File: config.mk
export PLATFORM = ihp-sg13g2
export DESIGN_NAME = circuito
export DESIGN_NICKNAME = d
export VERILOG_FILES = /design/src/rtl/circuito.sv
export SDC_FILE = /design/constraint.sdc
export NUM_CORES = 1
export LEC_CHECK = 0
export BUFFER_PORTS_ARGS = -buffer_cell sg13g2_buf_2
export CAP_MARGIN = 20
export CORE_AREA = 35 35 98 101
export CTS_CLUSTER_DIAMETER = 30
export DETAILED_ROUTE_END_ITERATION = 7
export DIE_AREA = 0 0 133 136
export GPL_TIMING_DRIVEN = 1
export PLACE_DENSITY_LB_ADDON = 0.15
export SYNTH_ARGS = -nofsm -noshare
export SYNTH_HDL_FRONTEND = slang
export SYNTH_SLANG_ARGS = --single-unit
File: constraint.sdc
create_clock -name clk -period 1.1 [get_ports clk]
set_input_delay 0.22 -clock clk [delete_from_list [all_inputs] [get_ports clk]]
set_output_delay 0.22 -clock clk [all_outputs]
set_load 0.005 [all_outputs]
File: src/rtl/circuito.sv
// Combination-lock sequence checker: four 8-bit codes in consecutive clocks open
// the lock; a wrong code after the first one latches ERROR until reset.
//
// state | meaning
// ------+--------------------------------------------------------------
// IDLE  | 0000, waiting for the first code (0x8C); mismatches hold here
// S1    | 0101, first code accepted, expecting 0x5A
// S2    | 0110, second code accepted, expecting 0xA5
// S3    | 0111, third code accepted, expecting 0x3C
// OPEN  | 1111, unlocked; holds until reset
// ERROR | 1000, wrong entry; holds until reset
module circuito (
    input  logic clk,
    input  logic reset,
    input  logic b8,
    input  logic b7,
    input  logic b6,
    input  logic b5,
    input  logic b4,
    input  logic b3,
    input  logic b2,
    input  logic b1,
    output logic a,
    output logic b,
    output logic c,
    output logic d
);

    typedef enum logic [3:0] {
        IDLE  = 4'b0000,
        S1    = 4'b0101,
        S2    = 4'b0110,
        S3    = 4'b0111,
        OPEN  = 4'b1111,
        ERROR = 4'b1000
    } state_t;

    state_t     state;
    state_t     state_nxt;
    logic [7:0] w;

    assign w = {b8, b7, b6, b5, b4, b3, b2, b1};

    always_ff @(posedge clk) begin
        if (reset) begin
            state <= IDLE;
        end else begin
            state <= state_nxt;
        end
    end

    // Unused 4-bit encodings fall through to the default and land in ERROR.
    always_comb begin
        state_nxt = ERROR;
        case (state)
            IDLE:    state_nxt = (w == 8'h8C) ? S1   : IDLE;
            S1:      state_nxt = (w == 8'h5A) ? S2   : ERROR;
            S2:      state_nxt = (w == 8'hA5) ? S3   : ERROR;
            S3:      state_nxt = (w == 8'h3C) ? OPEN : ERROR;
            OPEN:    state_nxt = OPEN;
            ERROR:   state_nxt = ERROR;
            default: state_nxt = ERROR;
        endcase
    end

    assign {a, b, c, d} = state;

endmodule

# Word level (Yosys, flattened, before mapping)
# Cells that the tools add are included.
# classes
addsub,0
n_mul,0
n_div,0
order_cmp,0
eq_ne,8
n_shift,0
n_mux,5
bitwise_logic,0
reduce_logical,1
# ops
cell,n
$pmux 4 s5,1
$eq 8x8->1 const B,2
$eq 4x3->1 const B,3
$eq 8x6->1 const B,1
$eq 8x7->1 const B,1
$mux 4,2
$mux 3,2
$eq 4x4->1 const B,1
$logic_not 4->1,1
# totals
ff_bits,4
latch_bits,0
ramBits,0
mem_bits_ro,0
inputBits,10
elab_cells,15
mem_count,0

# Longest topological paths before layout
# Gate-level depths: netlist of the first run.
# logic_depth
depth_word,3
ltp_mapped,5

# Worst setup path before layout of the first run
# Ideal clock, no wire load.
# synth_timing
kind,register to register
start,register state[3]
end,register state[2]
setup_ns,0.116
t_arrival_ns,0.865
slack_ns,0.119
stages_incl_launch_ff,6
n_path_buf,0
period_less_slack_ns,0.981
cell_sequence,dfrbpq_1 or4_1 nor3_2 a21oi_1 a221oi_1 or2_1
# synth_via
elab_chain_cells,2
elab_cells_between_ends,6
# synth_rtl
item,line,rtl
start: declaration,38,state_t state;
start signal: assignment,48,state <= state_nxt;
$eq 4x4->1 (tied with other cells),55,case (state)
$pmux 4 s5 (*),55,
# Every way passes the cells marked *; elsewhere a longest branch is shown, timed or not.
# A chain may end at the register's enable or synchronous reset.

# Worst setup path in the final report of the first run
# layout_timing
start,register state[2]
end,register state[2]
# The elaborated chain is that of the path after synthesis.

==> results of run 1 <==
-- logic make-up after synthesis --
kind of cell / share of synthesized area (%)
and+or+nand+nor: 44.7
AOI/OAI and AO/OA: 15.8
other: 1.24
buffers and inverters: 4.66
DFF: 33.5
-- path summary, 6_finish.rpt --
kind | end | slack, ps
hold reg to reg | state[3] | 420
hold / removal | state[3] | 220
setup / recovery | state[2] | 80
setup reg to reg | state[2] | 80
-- stage by stage --
stage / TNS, ps / instances / utilization, % / hold slack, ps
after floorplan: 0 / 48 / - / 276
after global placement: -22.2 / 74 / 21.5 / 372
after detailed placement: -5.43 / 74 / 21.5 / 368
after CTS: 0 / 77 / 22.2 / 222
after global routing: 0 / 78 / 22.8 / 227
final: 0 / 78 / 22.8 / 222
-- repair_timing --
item | 4_1_cts | 5_1_grt
endpoints found under the setup margin | 0 | 1
setup buffers | 0 | 1
resized for setup | 0 | 3
-- synth_stat cells, drive strengths merged --
cell / instances / area (sq um)
a21oi: 2 / 18.1
nor3: 3 / 34.5
or4: 2 / 29.0
nand4: 2 / 21.8
nand2b: 5 / 45.4
dfrbpq: 4 / 196
nand2: 3 / 21.8
a21o: 1 / 12.7
nor2: 4 / 29.0
a221oi: 3 / 43.5
o21ai: 2 / 18.1
nor4: 4 / 43.5
inv: 5 / 27.2
or2: 4 / 36.3
tiehi: 1 / 7.26
-- where the power goes --
group	switching, mW	total, mW	internal (mW)
Sequential	0.000176	0.198	0.198
Clock	0.0363	0.0895	0.0531
Combinational	0.0149	0.0321	0.0172
-- final cells by class --
cell class / count / area (sq um) / share of cell area (%)
multi-input cells: 35 / 365 / 42.1
repair buffers: 27 / 220 / 25.3
flip-flops and latches: 4 / 200 / 23.0
tie cells: 4 / 29.0 / 3.35
clock buffers: 3 / 27.2 / 3.14
inverters: 5 / 27.2 / 3.14
-- worst max-delay path, stage by stage, from the launching register on --
cell and delay [ps]:
dfrbpq_1 220, nand2_1 100, nor4_1 150, o21ai_1 130, a221oi_1 190, or2_1 110
-- metal layers --
layer / up-vias / part of all wire (%) / track usage [%]
Metal2: 180 / 41 / 2.64
Metal1: 229 / - / -
Metal5: - / 0 / 0
Metal3: 8 / 58 / 2.87
Metal4: 0 / 1.6 / 0
==> impl_metrics.json, run 1 <==
{
  "outcome": "finished, final reports clean",
  "clkSlewWorstSetupHoldPaths_ps": 30,
  "worst_pin_slew_ps": 219,
  "fillers": 299,
  "tritoncts": "done",
  "start_util_pct": 15.4,
  "largest_register_ff_count": 4,
  "arrival_ps": 1040,
  "fin_area_sq_um": 867,
  "coreArea_sq_mm": 0.00380,
  "dp_slack_ps": -5.43,
  "synth_seq_cells": 4,
  "worstPathRequired_ps": 1120,
  "num-nets-final": 90,
  "maxSlewHeadroom_pct": 91.3,
  "rows": 16,
  "worstHoldStart": "reset",
  "slew_viol_final": 0,
  "htreeDepth": 1,
  "hold_path_class": "in -> reg",
  "regMostFlops": "state",
  "synth.distinct_cells": 16,
  "ios": 14,
  "insertion_delay_ps": 140,
  "route.metal4.wl_um": 27,
  "first_global_vias": 442,
  "n_tap_cell": 0,
  "die_x_um": 133,
  "drt-total-wl_um": 1740,
  "die_h_um": 136,
  "portBuffers": 13,
  "total_power_mw": 0.319,
  "leakage_nw": 181,
  "max_cap_viol_count": 0,
  "metal3_wirelength_um": 999,
  "drcViolationCount": 0,
  "place_area_sq_um": 818,
  "antenna_cells": 0,
  "avgViaCountPerCell": 5.35,
  "powerDensity_mw_per_mm2": 368,
  "hold_viol": 0,
  "via_count": 417,
  "antenna_found_initial": 0,
  "ant_nets": 0,
  "min_path_cells": 2,
  "cts_buffer_depth": 2,
  "wirelength_metal2_um": 711,
  "dr.first_iter.drc_count": 11,
  "dp_hpwl_um": 1520,
  "grt_max_degree": 7,
  "reg2reg_depth": 5,
  "reg_top3": "state: 4 flops",
  "synth_cells": 45,
  "layout_commonest_cell": "buf_2",
  "syn_area_per_cell_sq_um": 13.0,
  "dieArea_sq_mm": 0.0181,
  "syn2layout_area_growth_pct": 48.4,
  "cts-root-buf": "buf_2",
  "final_layout_size_suffix_gt1_share_pct": 25.6,
  "setup_viol": 0,
  "clock-sinks": 4,
  "final_cell_mix": "buf_2 (16), buf_1 (14), inv_1 (5), nand2b_1 (5)",
  "cts-buffers-inserted": 3,
  "endpoint_kind": "flop",
  "critPathMaxFanout": 6,
  "avgRoutedWirePerCell_um": 22.3,
  "max_freq_mhz": 985,
  "crit_start": "state[2]",
  "synth_area_sq_um": 584,
  "ir_worst_vdd_mv": 1.65,
  "drv_fanout": 0,
  "rsz0062_at_grt": "no",
  "finClkSkew_ps": 0.818,
  "finalCritPeriodShare_pct": 92.3,
  "path_class": "reg -> reg",
  "ys_warn_count": 1,
  "start_kind": "flop",
  "place.gp.congestion": 0.477,
  "grt_usage_pct": 1.39,
  "ys_seq_area_share_pct": 33.5,
  "grt_pass1_wl_um": 2640,
  "drtPass1Iterations": 4,
  "min_period_ps": 1020,
  "fin_ws_ps": 84.4,
  "grt-ovfl-total": 0,
  "worstReg2RegStart": "state[2]",
  "cts_hold_buffers": 0
}
(Power assumes the default switching activity.)
==> run 2: changes to the inputs <==
--- a/config.mk
+++ b/config.mk
@@ -11,7 +11,7 @@
 export CTS_CLUSTER_DIAMETER = 30
 export DETAILED_ROUTE_END_ITERATION = 7
 export DIE_AREA = 0 0 133 136
-export GPL_TIMING_DRIVEN = 1
+export GPL_TIMING_DRIVEN = 0
 export PLACE_DENSITY_LB_ADDON = 0.15
 export SYNTH_ARGS = -nofsm -noshare
 export SYNTH_HDL_FRONTEND = slang
==> run 2 against run 1 <==
Effect of this change:
- critical endpoint unchanged
- critical path depth up 1
- clock power down 1%
- via count down 8.9%
- the flow now finishes with violations (setup timing)
- setup slack worse by 85 ps
- total power down 1.4%
==> impl_metrics.json, run 2 (synthesized netlist as in run 1, its figures left out) <==
{
  "outcome": "finished, violations left",
  "violations": "setup timing",
  "rows": 16,
  "ios": 14,
  "fin_ws_ps": -0.0746,
  "start_kind": "flop",
  "crit_start": "state[3]",
  "critPathMaxFanout": 7,
  "dr.first_iter.drc_count": 13,
  "cts-buffers-inserted": 3,
  "syn2layout_area_growth_pct": 44.1,
  "ir_worst_vdd_mv": 1.74,
  "clockPowerShare_pct": 28.0,
  "start_util_pct": 15.4,
  "fin_area_sq_um": 842,
  "max_freq_mhz": 909,
  "grt_max_degree": 9,
  "layout_commonest_cell": "buf_2",
  "grt_usage_pct": 1.30,
  "reg_top3": "state: 4 flops",
  "cts_buffer_depth": 2,
  "avgViaCountPerCell": 5.43,
  "avgRoutedWirePerCell_um": 25.2,
  "clkSlewWorstSetupHoldPaths_ps": 30,
  "dp_hpwl_um": 1480,
  "min_period_ps": 1100,
  "powerDensity_mw_per_mm2": 374,
  "hold_viol": 0,
  "endpoint_kind": "flop",
  "clock-sinks": 4,
  "grt-ovfl-total": 0,
  "dp.cells": 62,
  "swShare_pct": 15.8,
  "finalCritPeriodShare_pct": 100,
  "maxSlewHeadroom_pct": 90.7,
  "coreArea_sq_mm": 0.00380,
  "drcViolationCount": 0,
  "hold_path_class": "in -> reg",
  "die_h_um": 136,
  "worstReg2RegStart": "state[3]",
  "regMostFlops": "state",
  "power_switching_mw": 0.0499,
  "place_area_sq_um": 731,
  "p_comb_share_pct": 9.2,
  "totalNegativeSetupSlack_ps": -0.0746,
  "die_x_um": 133,
  "antenna_found_initial": 0,
  "path_class": "reg -> reg",
  "worstPathRequired_ps": 1120,
  "num-nets-final": 82,
  "antenna_cells": 0,
  "finClkSkew_ps": 0.800,
  "final_layout_size_suffix_gt1_share_pct": 32.9,
  "grt_pass1_wl_um": 2460,
  "ant_nets": 0,
  "tritoncts": "done",
  "slew_viol_final": 0,
  "first_global_vias": 397,
  "insertion_delay_ps": 140,
  "place.gp.congestion": 0.480,
  "final_cells": 70,
  "fin_util_pct": 22.1,
  "seqPwrFrac_pct": 62.8,
  "final_cell_mix": "buf_2 (16), inv_1 (5), nand2b_1 (5), buf_1 (5)",
  "leakage_nw": 183,
  "portBuffers": 13,
  "arrival_ps": 1120,
  "via_count": 380,
  "drtPass1Iterations": 4,
  "drv_fanout": 0,
  "n_tap_cell": 0,
  "setup_viol": 1,
  "largest_register_ff_count": 4,
  "rsz0062_at_grt": "yes",
  "dieArea_sq_mm": 0.0181,
  "cts-root-buf": "buf_2",
  "worstHoldStart": "reset",
  "total_power_mw": 0.315,
  "drt-total-wl_um": 1760,
  "worst_pin_slew_ps": 232,
  "intPower_mw": 0.265,
  "htreeDepth": 1,
  "max_cap_viol_count": 0
}
-- run 2: cell types whose count changed in the layout (fill, tap and decap cells not counted) --
cell	change
a21oi_1	-1
nor4_2	+1
buf_8	+1
buf_1	-9
nor4_1	-1
a21oi_2	+1
-- run 2: power groups by stage --
stage | clock network (mW) | logic [mW] | registers (mW)
after floorplan | 0 | 0.0110 | 0.199
after CTS | 0.0902 | 0.0274 | 0.197
after global placement | 0 | 0.0262 | 0.199
after detailed placement | 0 | 0.0268 | 0.199
final | 0.0882 | 0.0289 | 0.198
after global routing | 0.0991 | 0.0317 | 0.198
-- run 2: final timing paths --
path	endpoint	slack, ps	cells after the start
setup / recovery	state[2]	-0.07	6
setup reg to reg	state[2]	-0.07	6
hold reg to reg	state[3]	400	3
hold / removal	state[3]	230	2
-- run 2: critical path, stage by stage (launching register included) --
cell	delay, ps
dfrbpq_2	190
buf_8	80
or4_1	220
nor3_2	120
a21oi_2	80
a221oi_1	180
or2_1	120
-- run 2: timing repair --
| item | 4_1_cts | 5_1_grt |
|---|---|---|
| setup buffers | 1 | 4 |
| pin swaps | 4 | 5 |
| resized for setup | 2 | 6 |
| setup endpoints to repair | 3 | 3 |
| hold buffers | 0 | 0 |
-- run 2: per-stage QoR --
| step | hold slack [ps] | setup slack [ps] |
|---|---|---|
| floorplan | 276 | 119 |
| global placement | 371 | -49.6 |
| detailed placement | 377 | -88.2 |
| CTS | 234 | 9.35 |
| global route | 246 | -66.1 |
| finish | 232 | -0.0746 |
-- run 2: final cells by class --
class                   count  area (sq um)
inverters                   5          27.2
multi-input cells          35           381
flip-flops and latches      4           200
tie cells                   4          29.0
repair buffers             19           178
fillers                   298          2960
clock buffers               3          27.2
-- run 2: routing by layer --
metal	part of all wire [%]	global-route usage [%]	up-vias	wire [um]
Metal1	-	-	214	-
Metal2	43	2.28	162	754
Metal3	57	2.83	4	998
Metal4	0.45	0	0	8
Metal5	0	0	-	0
==> run 3: changes to the inputs <==
==> constraint.sdc (replaced) <==
create_clock -name clk -period 1.25 [get_ports clk]
set_input_delay 0.25 -clock clk [delete_from_list [all_inputs] [get_ports clk]]
set_output_delay 0.25 -clock clk [all_outputs]
set_load 0.005 [all_outputs]
==> run 3 against run 2 <==
Effect of this change:
- the flow now finishes without violations
- via count fell by 0.53%
- sequential share of layout area rose by 1.6 points
- combinational power fell by 18%
- first-iteration DRC count rose by 7.7%
- die area did not move
- critical path type unchanged
- critical endpoint unchanged
- largest cell class unchanged
- highest routed layer is now Metal3
==> impl_metrics.json, run 3 (synthesized netlist as in run 1, its figures left out) <==
{
  "drt-total-wl_um": 1710,
  "rows": 16,
  "insertion_delay_ps": 130,
  "slew_viol_final": 0,
  "layout_commonest_cell": "buf_2",
  "critPathMaxFanout": 8,
  "final_cells": 67,
  "tritoncts": "done",
  "arrival_ps": 1180,
  "route.metal4.wl_um": 0,
  "hold_viol": 0,
  "worst_hold_slack_ps": 260,
  "final_layout_size_suffix_gt1_share_pct": 25.4,
  "antenna_found_initial": 0,
  "place.gp.congestion": 0.480,
  "start_kind": "flop",
  "max_freq_mhz": 860,
  "finalCritPeriodShare_pct": 93.0,
  "first_global_vias": 397,
  "fillers": 299,
  "worstReg2RegStart": "state[3]",
  "worstHoldStart": "reset",
  "finClkSkew_ps": 0.739,
  "ant_nets": 0,
  "antenna_cells": 0,
  "dp_hpwl_um": 1480,
  "drcViolationCount": 0,
  "metal3_wirelength_um": 1010,
  "final_cell_mix": "buf_2 (16), inv_1 (5), nand2b_1 (5)",
  "reg_top3": "state: 4 flops",
  "totalNegativeSetupSlack_ps": 0,
  "ir_worst_vdd_mv": 1.57,
  "r2r_setup_slack_ps": 90,
  "cts-buffers-inserted": 3,
  "grt_usage_pct": 1.30,
  "avgRoutedWirePerCell_um": 25.5,
  "dp.cells": 62,
  "clkSlewWorstSetupHoldPaths_ps": 30,
  "via_count": 378,
  "grt_max_degree": 9,
  "regMostFlops": "state",
  "die_h_um": 136,
  "coreArea_sq_mm": 0.00380,
  "drtPass1Iterations": 2,
  "avgViaCountPerCell": 5.64,
  "die_x_um": 133,
  "clock-sinks": 4,
  "worstPathRequired_ps": 1270,
  "start_util_pct": 15.4,
  "min_path_cells": 2,
  "wirelength_metal2_um": 700,
  "num-nets-final": 79,
  "max_cap_viol_count": 0,
  "outcome": "finished, final reports clean",
  "r2r-end": "state[2]",
  "leakage_nw": 187,
  "endpoint_kind": "flop",
  "powerDensity_mw_per_mm2": 356,
  "grt_pass1_wl_um": 2450,
  "reg2reg_depth": 6,
  "portBuffers": 13,
  "path_class": "reg -> reg",
  "drv_fanout": 0,
  "cts_buffer_depth": 2,
  "ios": 14,
  "dr.first_iter.drc_count": 14,
  "grt-ovfl-total": 0,
  "setup_viol": 0,
  "min_period_ps": 1160,
  "maxSlewHeadroom_pct": 90.6,
  "n_tap_cell": 0,
  "cts-root-buf": "buf_2",
  "htreeDepth": 1,
  "worst_pin_slew_ps": 235,
  "min_to": "state[3]",
  "hold_path_class": "in -> reg",
  "largest_register_ff_count": 4,
  "dieArea_sq_mm": 0.0181,
  "syn2layout_area_growth_pct": 32.3
}
## run 3: changes by cell type in the layout (fill, tap and decap cells not counted), sizes merged
cell	previous run	this run
buf	22	19
## run 3: final cells by class
cell class / count / area [sq um] / area share (%)
inverters: 5 / 27.2 / 3.52
multi-input cells: 35 / 354 / 45.8
clock buffers: 3 / 27.2 / 3.52
flip-flops and latches: 4 / 196 / 25.4
tie cells: 4 / 29.0 / 3.76
repair buffers: 16 / 140 / 18.1
## run 3: power breakdown
group          internal (mW)  switching (mW)
combinational         0.0120          0.0118
clock                 0.0467          0.0306
sequential             0.174        0.000139
## run 3: per-layer routing
layer | vias up | share of wire, % | global-route usage [%]
Metal5 | - | 0 | 0
Metal4 | 0 | 0 | 0
Metal3 | 0 | 59 | 2.81
Metal2 | 169 | 41 | 2.28
Metal1 | 209 | - | -
## run 3: how the worst max path moves through the flow
stage	start	to	slack, ps	depth (start not counted)
6_report	state[3]	state[2]	90	6
5_1_grt	state[3]	state[2]	-8	6
3_5_place_dp	state[3]	state[2]	60	6
4_1_cts	state[3]	state[2]	50	6
3_3_place_gp	b5	state[2]	70	6
2_1_floorplan	state[3]	state[2]	270	5
## run 3: through the flow
step	total power, mW	setup slack (ps)	utilization, %	cell area, sq um
global placement	0.199	70.4	19.0	724
CTS	0.277	46.4	19.9	758
floorplan	0.185	269	-	606
global route	0.287	-7.81	20.3	773
finish	0.275	87.0	20.3	773
detailed placement	0.199	61.8	19.2	731
## run 3: timing repair
action,4_1_cts,5_1_grt
setup buffers,0,2
hold buffers,0,0
setup endpoints to repair,0,1
resized for setup,0,0
hold endpoints to repair,0,0
## run 3: critical path, stage by stage (launching register included)
cell and delay [ps]:
dfrbpq_1 170, buf_1 130, or2_1 140, nor4_1 170, o21ai_1 110, a221oi_1 200, or2_1 120
